`config.mk`:
```
export PLATFORM = asap7
export DESIGN_NAME = dct_it_math
export DESIGN_NICKNAME = d
export VERILOG_FILES = /design/src/rtl/dct_pkg.sv /design/src/rtl/dct_it_stage_ctrl.sv /design/src/rtl/dct_it_math.sv
export SDC_FILE = /design/constraint.sdc
export NUM_CORES = 2
export LEC_CHECK = 0
export BUFFER_PORTS_ARGS = -buffer_cell BUFx2_ASAP7_75t_R
export CAP_MARGIN = 10
export CORE_MARGIN = 1.5
export CORE_UTILIZATION = 69
export CORNER = BC
export CTS_CLUSTER_SIZE = 14
export DETAILED_ROUTE_END_ITERATION = 16
export PLACE_DENSITY = 0.86
export SLEW_MARGIN = 25
export SYNTH_ARGS = -nofsm -noshare
export SYNTH_HDL_FRONTEND = slang
export SYNTH_SLANG_ARGS = --single-unit
```
`constraint.sdc`:
```
# times in ps, capacitances in fF
create_clock -name clk -period 1350 [get_ports clk]
set_clock_uncertainty 10 [all_clocks]
set_input_delay 135 -clock clk [delete_from_list [all_inputs] [get_ports clk]]
set_output_delay 135 -clock clk [all_outputs]
set_load 2 [all_outputs]
```
`src/rtl/dct_pkg.sv`:
```
// rtl/dct_pkg.sv - shared binDCT types, fraction width and rounding helper
package dct_pkg;

   localparam int W_FRAC = 3;

   typedef logic [7:0][15:0] coef_vec_t;
   typedef logic signed [31:0] acc_t;

   // Round a 3-fractional-bit value to an integer, half away from zero; result keeps the fraction bits (zeroed)
   function automatic acc_t bin_round(input acc_t v);
      acc_t m;
      m = (v < 0) ? -v : v;
      m = ((m + acc_t'(1 <<< (W_FRAC - 1))) >>> W_FRAC) <<< W_FRAC;
      return (v < 0) ? -m : m;
   endfunction

endpackage

```
`src/rtl/dct_it_stage_ctrl.sv`:
```
// rtl/dct_it_stage_ctrl.sv - valid/last shift chain with whole-pipe stall
module dct_it_stage_ctrl #(
   parameter int DEPTH = 8
) (
   input  logic             clk,
   input  logic             rst_n,
   input  logic             in_valid,
   input  logic             in_last,
   input  logic             out_ready,
   output logic             in_ready,
   output logic             advance,
   output logic [DEPTH-2:0] stage_valid,
   output logic             out_valid,
   output logic             out_last
);

   logic [DEPTH-1:0] valid;
   logic [DEPTH-1:0] last;

   assign out_valid   = valid[DEPTH-1];
   assign out_last    = last[DEPTH-1];
   assign stage_valid = valid[DEPTH-2:0];
   assign advance     = ~(out_valid & ~out_ready);
   assign in_ready    = advance;

   always_ff @(posedge clk or negedge rst_n) begin
      if (!rst_n) begin
         valid <= '0;
         last  <= '0;
      end else if (advance) begin
         valid <= {valid[DEPTH-2:0], in_valid};
         last  <= {last[DEPTH-2:0], in_valid & in_last};
      end
   end

endmodule

```
`src/rtl/dct_it_math.sv`:
```
// rtl/dct_it_math.sv - 8-point inverse binDCT lifting pipeline with saturated output
module dct_it_math
   import dct_pkg::*;
#(
   parameter int W_O   = 8,
   parameter int W_INT = 22
) (
   input  logic                  clk,
   input  logic                  rst_n,
   input  logic                  in_valid,
   output logic                  in_ready,
   input  coef_vec_t             in_data,
   input  logic                  in_last,
   output logic                  out_valid,
   input  logic                  out_ready,
   output logic [7:0][W_O-1:0]   out_data,
   output logic                  out_last,
   output logic [7:0]            out_sat
);

   localparam acc_t SMAX = acc_t'((1 <<< (W_O - 1)) - 1);
   localparam acc_t SMIN = -SMAX - 1;

   logic             advance;
   logic [6:0]       stage_valid;

   logic signed [W_INT-1:0] s0 [8], s1 [8], s2 [8], s3 [8], s4 [8], s5 [8], s6 [8];
   acc_t e0 [8], e1 [8], e2 [8], e3 [8], e4 [8], e5 [8], e6 [8];
   acc_t n1 [8], n2 [8], n3 [8], n4 [8], n5 [8], n6 [8];
   acc_t y [8];
   logic [7:0] clip;

   dct_it_stage_ctrl #(.DEPTH(8)) u_ctrl (
      .clk         (clk),
      .rst_n       (rst_n),
      .in_valid    (in_valid),
      .in_last     (in_last),
      .out_ready   (out_ready),
      .in_ready    (in_ready),
      .advance     (advance),
      .stage_valid (stage_valid),
      .out_valid   (out_valid),
      .out_last    (out_last)
   );

   always_comb begin
      for (int k = 0; k < 8; k++) begin
         e0[k] = acc_t'(s0[k]);
         e1[k] = acc_t'(s1[k]);
         e2[k] = acc_t'(s2[k]);
         e3[k] = acc_t'(s3[k]);
         e4[k] = acc_t'(s4[k]);
         e5[k] = acc_t'(s5[k]);
         e6[k] = acc_t'(s6[k]);
      end
   end

   // Slot map after S0: 0=c0 1=b7 2=d3 3=d6 4=d1 5=c5 6=c2 7=d4; S3 re-slots to a0..a7
   always_comb begin
      n1    = e0;
      n1[4] = bin_round(e0[0] >>> 1) - e0[4];
      n1[2] = e0[2] - bin_round((e0[6] >>> 3) + (e0[6] >>> 2));
      n1[7] = e0[7] + bin_round(e0[1] >>> 3);
      n1[3] = e0[3] + bin_round(e0[5] >>> 1);

      n2    = e1;
      n2[0] = e1[0] - e1[4];
      n2[6] = e1[6] + bin_round((e1[2] >>> 3) + (e1[2] >>> 2));
      n2[5] = e1[5] - bin_round((e1[3] >>> 3) + (e1[3] >>> 2) + (e1[3] >>> 1));

      n3[0] = (e2[0] + e2[2]) >>> 1;
      n3[3] = (e2[0] - e2[2]) >>> 1;
      n3[1] = (e2[4] + e2[6]) >>> 1;
      n3[2] = (e2[4] - e2[6]) >>> 1;
      n3[4] = (e2[7] + e2[5]) >>> 1;
      n3[5] = (e2[7] - e2[5]) >>> 1;
      n3[7] = (e2[1] + e2[3]) >>> 1;
      n3[6] = (e2[1] - e2[3]) >>> 1;

      n4    = e3;
      n4[5] = bin_round((e3[6] >>> 3) + (e3[6] >>> 1)) - e3[5];

      n5    = e4;
      n5[6] = e4[6] - bin_round((e4[5] >>> 3) + (e4[5] >>> 2));

      for (int i = 0; i < 4; i++) begin
         n6[i]     = (e5[i] + e5[7-i]) >>> 1;
         n6[7 - i] = (e5[i] - e5[7-i]) >>> 1;
      end
   end

   always_comb begin
      for (int k = 0; k < 8; k++) begin
         y[k]    = bin_round(e6[k]) >>> W_FRAC;
         clip[k] = 1'b0;
         if (y[k] > SMAX) begin
            y[k]    = SMAX;
            clip[k] = 1'b1;
         end else if (y[k] < SMIN) begin
            y[k]    = SMIN;
            clip[k] = 1'b1;
         end
      end
   end

   // Each stage only loads when a real vector moves into it, so bubbles leave stale data untouched
   always_ff @(posedge clk or negedge rst_n) begin
      if (!rst_n) begin
         for (int k = 0; k < 8; k++) begin
            s0[k]       <= '0;
            s1[k]       <= '0;
            s2[k]       <= '0;
            s3[k]       <= '0;
            s4[k]       <= '0;
            s5[k]       <= '0;
            s6[k]       <= '0;
            out_data[k] <= '0;
         end
         out_sat <= '0;
      end else if (advance) begin
         for (int k = 0; k < 8; k++) begin
            if (in_valid)       s0[k] <= W_INT'(acc_t'($signed(in_data[k])) <<< W_FRAC);
            if (stage_valid[0]) s1[k] <= W_INT'(n1[k]);
            if (stage_valid[1]) s2[k] <= W_INT'(n2[k]);
            if (stage_valid[2]) s3[k] <= W_INT'(n3[k]);
            if (stage_valid[3]) s4[k] <= W_INT'(n4[k]);
            if (stage_valid[4]) s5[k] <= W_INT'(n5[k]);
            if (stage_valid[5]) s6[k] <= W_INT'(n6[k]);
            if (stage_valid[6]) out_data[k] <= W_O'(y[k]);
         end
         if (stage_valid[6]) out_sat <= clip;
      end
   end

endmodule

```
Yosys cells after proc, flatten, opt, wreduce, memory -nomap -nowiden
Cells that the tools add are included.
Widths: inputs -> output; s select.
{"block": "op_classes", "n_addsub": 79, "n_lt_le_gt_ge": 32, "muxes": 64, "n_bitwise": 4, "n_reduce_logical": 8}
{"cell": "$mux 32", "n": 16}
{"cell": "$mux 22", "n": 16}
{"cell": "$add 32x4->32 const B", "n": 8}
{"cell": "$neg 22->32", "n": 8}
{"cell": "$neg 32->32", "n": 8}
{"cell": "$gt 29x8->1 const B", "n": 8}
{"cell": "$lt 29x8->1 const B", "n": 8}
{"cell": "$lt 22x1->1 const B", "n": 10}
{"cell": "$neg 22->22", "n": 10}
{"cell": "$add 22x4->22 const B", "n": 8}
{"cell": "$add 22x22->23", "n": 7}
{"cell": "$sub 22x22->23", "n": 7}
{"cell": "$mux 8", "n": 16}
{"cell": "$add 19x22->22", "n": 3}
{"cell": "$neg 18->22", "n": 3}
{"cell": "$sub 19x22->22", "n": 3}
{"cell": "$add 19x20->21", "n": 3}
{"cell": "$lt 18x1->1 const B", "n": 3}
{"cell": "$neg 21->22", "n": 2}
{"cell": "$sub 22x22->22", "n": 2}
{"cell": "$lt 21x1->1 const B", "n": 2}
{"cell": "$add 19x22->23", "n": 1}
{"cell": "$sub 19x22->23", "n": 1}
{"cell": "$add 19x21->22", "n": 1}
{"cell": "other kinds (9)", "n": 33}
{"block": "totals", "register_bits": 1242, "inputBits": 133, "output_inout_bits": 75, "elab_cells": 254}

Logic depth before layout (Yosys ltp)
{"block": "logic_depth", "word_depth": 8, "ltp_mapped": 32, "depth_no_buf": 31}

Hierarchy
Synthesis repeated with hierarchy kept, for this count alone.
{"block": "unflattened", "hier_cells": 8959, "area_unflattened_um2": 1259.493}
{"mod": "dct_it_math", "n_inst": 1, "cells_per_inst": 8894, "area_each_um2": 1248.777, "seq_area_each_um2": 418.504}
{"mod": "dct_it_stage_ctrl", "n_inst": 1, "cells_per_inst": 65, "area_each_um2": 10.716, "seq_area_each_um2": 6.065}

Worst setup path after synthesis
No wires, ideal clock.
{"block": "synth_timing", "kind": "register -> register", "start": "register s4 (netlist bit e4[69])", "end": "register s5 (netlist bit e5[52])", "setup_time_ps": 14.7, "arrival_ps": 739.1, "required_ps": 1325.3, "slack_ps": 586.3, "path_stages_with_launch": 32, "n_path_buf": 1, "synth_period_minus_slack_ps": 763.7, "path_cell_list": "DFFASRHQNx1 BUFx3 INVx1 AO21x1 AO22x1 FAx1 INVx1 OA211x2 OR3x1 AO221x1 AO33x2 AND3x1 OR2x2 XNOR2x2 FAx1 INVx1 FAx1 MAJx2 INVx1 MAJx2 FAx1 INVx1 FAx1 MAJx2 MAJx2 MAJx2 MAJx2 MAJx2 OA221x2 AOI211x1 XNOR2x2 OA21x2"}
{"block": "synth_between", "elab_chain_cells": 7, "word_cells_on_any_way": 8, "classes_between": "add/sub (5); order compare (1); mux (2)"}
{"element": "start: declaration", "line": "dct_it_math.sv:27", "source": "logic signed [W_INT-1:0] s0 [8], s1 [8], s2 [8], s3 [8], s4 [8], s5 [8], s6 [8];"}
{"element": "start signal: indexed assignment", "line": "dct_it_math.sv:126", "source": "if (stage_valid[3]) s4[k] <= W_INT'(n4[k]);"}
{"element": "$add 19x20->21 (*)", "line": "dct_it_math.sv:84", "source": "n5[6] = e4[6] - bin_round((e4[5] >>> 3) + (e4[5] >>> 2));"}
{"element": "$neg 21->22 or $lt 21x1->1 (tied branches)", "line": "dct_pkg.sv:12, dct_pkg.sv:14"}
{"element": "$mux 22", "line": "dct_pkg.sv:12", "source": "m = (v < 0) ? -v : v;"}
{"element": "$add 22x4->22", "line": "dct_pkg.sv:13", "source": "m = ((m + acc_t'(1 <<< (W_FRAC - 1))) >>> W_FRAC) <<< W_FRAC;"}
{"element": "$neg 22->22", "line": "dct_pkg.sv:14", "source": "return (v < 0) ? -m : m;"}
{"element": "$mux 22 (*)", "line": "dct_pkg.sv:14"}
{"element": "$sub 22x22->22 (*)", "line": "dct_it_math.sv:84"}
{"element": "end signal: indexed assignment", "line": "dct_it_math.sv:127", "source": "if (stage_valid[4]) s5[k] <= W_INT'(n5[k]);"}
{"element": "end: declaration", "line": "dct_it_math.sv:27"}
Every way passes the cells marked *; elsewhere a longest branch is shown, timed or not.
A chain may end at the register's enable or synchronous reset.

Worst setup path in the final report
{"block": "layout_timing", "start": "register s1 (netlist bit e1[133])", "end": "register s2 (netlist bit e2[83])"}
{"block": "layout_between", "elab_chain_cells": 8, "word_cells_on_any_way": 9, "classes_between": "add/sub (6); order compare (1); mux (2)"}
{"element": "start: declaration", "line": "dct_it_math.sv:27"}
{"element": "start signal: indexed assignment", "line": "dct_it_math.sv:123", "source": "if (stage_valid[0]) s1[k] <= W_INT'(n1[k]);"}
{"element": "$add 19x20->21", "line": "dct_it_math.sv:69", "source": "n2[5] = e1[5] - bin_round((e1[3] >>> 3) + (e1[3] >>> 2) + (e1[3] >>> 1));"}
{"element": "$add 21x21->22 (*)", "line": "dct_it_math.sv:69"}
{"element": "$neg 22->22 or $lt 22x1->1 (tied branches)", "line": "dct_pkg.sv:12, dct_pkg.sv:14"}
{"element": "$mux 22", "line": "dct_pkg.sv:12"}
{"element": "$add 22x4->22", "line": "dct_pkg.sv:13"}
{"element": "$neg 22->22", "line": "dct_pkg.sv:14"}
{"element": "$mux 22 (*)", "line": "dct_pkg.sv:14"}
{"element": "$sub 19x22->22 (*)", "line": "dct_it_math.sv:69"}
{"element": "end signal: indexed assignment", "line": "dct_it_math.sv:124", "source": "if (stage_valid[1]) s2[k] <= W_INT'(n2[k]);"}
{"element": "end: declaration", "line": "dct_it_math.sv:27"}
Marked as above.

==> reports/summary.txt <==
drc violations -> 0
vias per cell -> 8.07
PostCTS Resize Cnt -> 0
Die ar. -> 2090 µm²
top post-synthesis cells by count -> DFFASRHQNx1, XNOR2x2, OA21x2, INVx1, AO21x1
cts hold-fix bufs -> 0
first-pass GRT wire length -> 38000 µm
Core ar. -> 1810 µm²
most frequent cell after synthesis -> DFFASRHQNx1
RSZ-0062 raised after global routing -> no
Post-CTS Setup Inserts -> 0
DP HPWL -> 18500 µm
gr ovfl total -> 0
layout cell share with drive strength beyond 1 -> 0.366
Critical Path End Type -> flop
WL M2 -> 8380 µm
fmax -> 1140 MHz
number of global-route vias before repair -> 72500
WL final -> 24300 µm
# nets final -> 10100
Synth top area share -> 0.338
R2R cell count -> 22
post-DR wirelength/cell -> 2.37 µm
DRT iter0 DRCs -> 2330
status -> completed
crit path time final -> 877 ps
crit start category -> flop
CP Data Arrival Time -> 928 ps
M4 WL -> 2970 µm
largest net degree at the start of global routing -> 135
post-synthesis register bit count -> 1120
Worst Path Required -> 1401 ps
asr flop ratio synth -> 1.00
filler instances -> 8414
Die Width -> 45.7 µm
CTS root buf -> BUFx16f
Slew HR -> 0.0868
cell type with the largest total area after synthesis -> DFFASRHQNx1
clk sinks -> 1120
total track usage -> 0.135
synth-to-layout area growth -> 6.55%
clock buffer depth -> 3
Final ANT Viol Nets -> 0
max_cap viols -> 0
total CTS buffers -> 89
CTS tree -> built
Ant. Diodes -> 0
Top FF cell, synth -> DFFASRHQNx1
Slew Viols, Final -> 0
Reg clk slew, reported paths -> 11 ps
Hold Path Depth -> 1
via count -> 82600
final setup violation count -> 0
Min-Delay Path Class -> flop to flop
Site Rows -> 157
Initial Util -> 0.695
Die H -> 45.7 µm
Worst-Skew Late Latency -> 85 ps
Area contributors post-synth -> DFFASRHQNx1, XNOR2x2, OA21x2
Avg Inst Size Synth -> 0.141 µm²
Routability Congestion -> 0.607
Final period util -> 0.650
Sum Neg Setup Slack -> 0 ps
Initial DRT Pass Iterations -> 4
Least-Margin Pin Slew -> 292 ps
M3 Routed Length -> 12500 µm
Synth cell types -> 53
Final Hold Viols -> 0
post-synthesis sequential area ratio -> 0.338
H-tree depth -> 3
# IOs -> 208
Crit Path Max Fanout -> 14
Cells after Synth -> 8933
synthesized area -> 1260 µm²
PortBufs -> 207
Crit Path Class -> flop to flop
Ys Warns -> 1
worst paths after layout:
path	startpoint	to	slack, ps
max	e1[133]$_DFFE_PN0P_	e2[83]$_DFFE_PN0P_	473
min	u_ctrl.last[2]$_DFFE_PN0N_	u_ctrl.last[3]$_DFFE_PN0N_	25
max reg2reg	e1[133]$_DFFE_PN0P_	e2[83]$_DFFE_PN0P_	473
min reg2reg	u_ctrl.last[2]$_DFFE_PN0N_	u_ctrl.last[3]$_DFFE_PN0N_	25
max in group asynchronous	rst_n	e0[240]$_DFFE_PN0P_	995
min in group asynchronous	rst_n	out_data[5]$_DFFE_PN0P_	57
through the flow:
| stage | std cells | utilization | hold WS [ps] | instance area [µm²] | setup WS (ps) |
|---|---|---|---|---|---|
| global route | 10200 | 0.741 | 26.8 | 1340 | 448 |
| detailed placement | 10100 | 0.717 | 28.4 | 1290 | 486 |
| floorplan | 10100 | - | 26.9 | 1300 | 586 |
| finish | 10200 | 0.741 | 24.9 | 1340 | 473 |
| CTS | 10200 | 0.739 | 26.1 | 1340 | 475 |
| global placement | 10100 | 0.717 | 28.3 | 1290 | 498 |
cells by family (layout without fill, tap and decap cells):
logic type               after synthesis  count (layout)  share of synthesized area
adder cells (fa/ha/maj)              677             677                     0.0798
AO/OA/AOI/OAI                       2214            2214                      0.193
flip-flops                          1120            1120                      0.338
AND/OR/NAND/NOR                     2483            2483                      0.181
buffers and inverters               1259            1043                     0.0577
other                                  1            1120                  0.0000348
XOR/XNOR                            1179            1179                      0.151
critical path, cell delays in order, from the launching register on:
cell and delay (ps):
DFFASRHQNx1 73, INVx1 48, FAx1 77, FAx1 143, AND2x2 47, AND3x1 19, AO221x1 38, AO31x2 19
OA211x2 26, XOR2x2 26, OA211x2 32, AND5x2 35, AOI211x1 19, OA33x2 39, OA211x2 26, OR3x1 29
OA211x2 31, AO211x2 18, MAJx2 22, MAJx2 22, MAJx2 24, XNOR2x1 17, AOI21x1 9
placed cells by master (no fill, tap or decap), types with 39 or more instances in the layout:
master / instances
AND2x2: 483
AND3x1: 239
AND4x1: 105
AO21x1: 661
AO221x1: 39
AO22x1: 40
AOI21x1: 335
AOI22x1: 40
BUFx2: 206
BUFx24: 83
DFFASRHQNx1: 1120
FAx1: 157
INVx1: 689
MAJx2: 520
NAND2x1: 653
NOR2x1: 400
OA211x2: 68
OA21x2: 740
OAI21x1: 99
OR2x2: 132
OR3x1: 245
OR4x1: 99
TIEHIx1: 1120
XNOR2x2: 780
XOR2x2: 396
metal layers:
| layer | up-vias | part of all wire | GRT usage |
|---|---|---|---|
| M4 | 287 | 0.12 | 0.0283 |
| M1 | 30200 | - | - |
| M7 | - | 0 | 0 |
| M6 | 0 | 0.00041 | 0 |
| M2 | 46600 | 0.35 | 0.332 |
| M3 | 5444 | 0.52 | 0.285 |
| M5 | 11 | 0.015 | 0.0149 |
layout make-up:
type | count | area (µm²) | area share
clock buffers | 92 | 39.2 | 0.0293
inverters | 692 | 30.3 | 0.0226
well taps | 393 | 11.5 | 0.00856
flip-flops and latches | 1120 | 425 | 0.317
repair buffers | 255 | 22.8 | 0.0170
clock inverters | 4 | 1.40 | 0.00105
multi-input cells | 6553 | 760 | 0.568
tie cells | 1120 | 49.0 | 0.0366
flip-flops by register name, indices dropped and copies added, names as in the netlist:
signal,count
u_ctrl.last,8
u_ctrl.valid,8
e2,140
e4,156
out_sat,8
e0,128
e5,156
out_data,64
e1,132
e3,156
e6,164
Power is not shown: default switching activity piles up to over one toggle a cycle in this logic, so the estimate is an artifact.
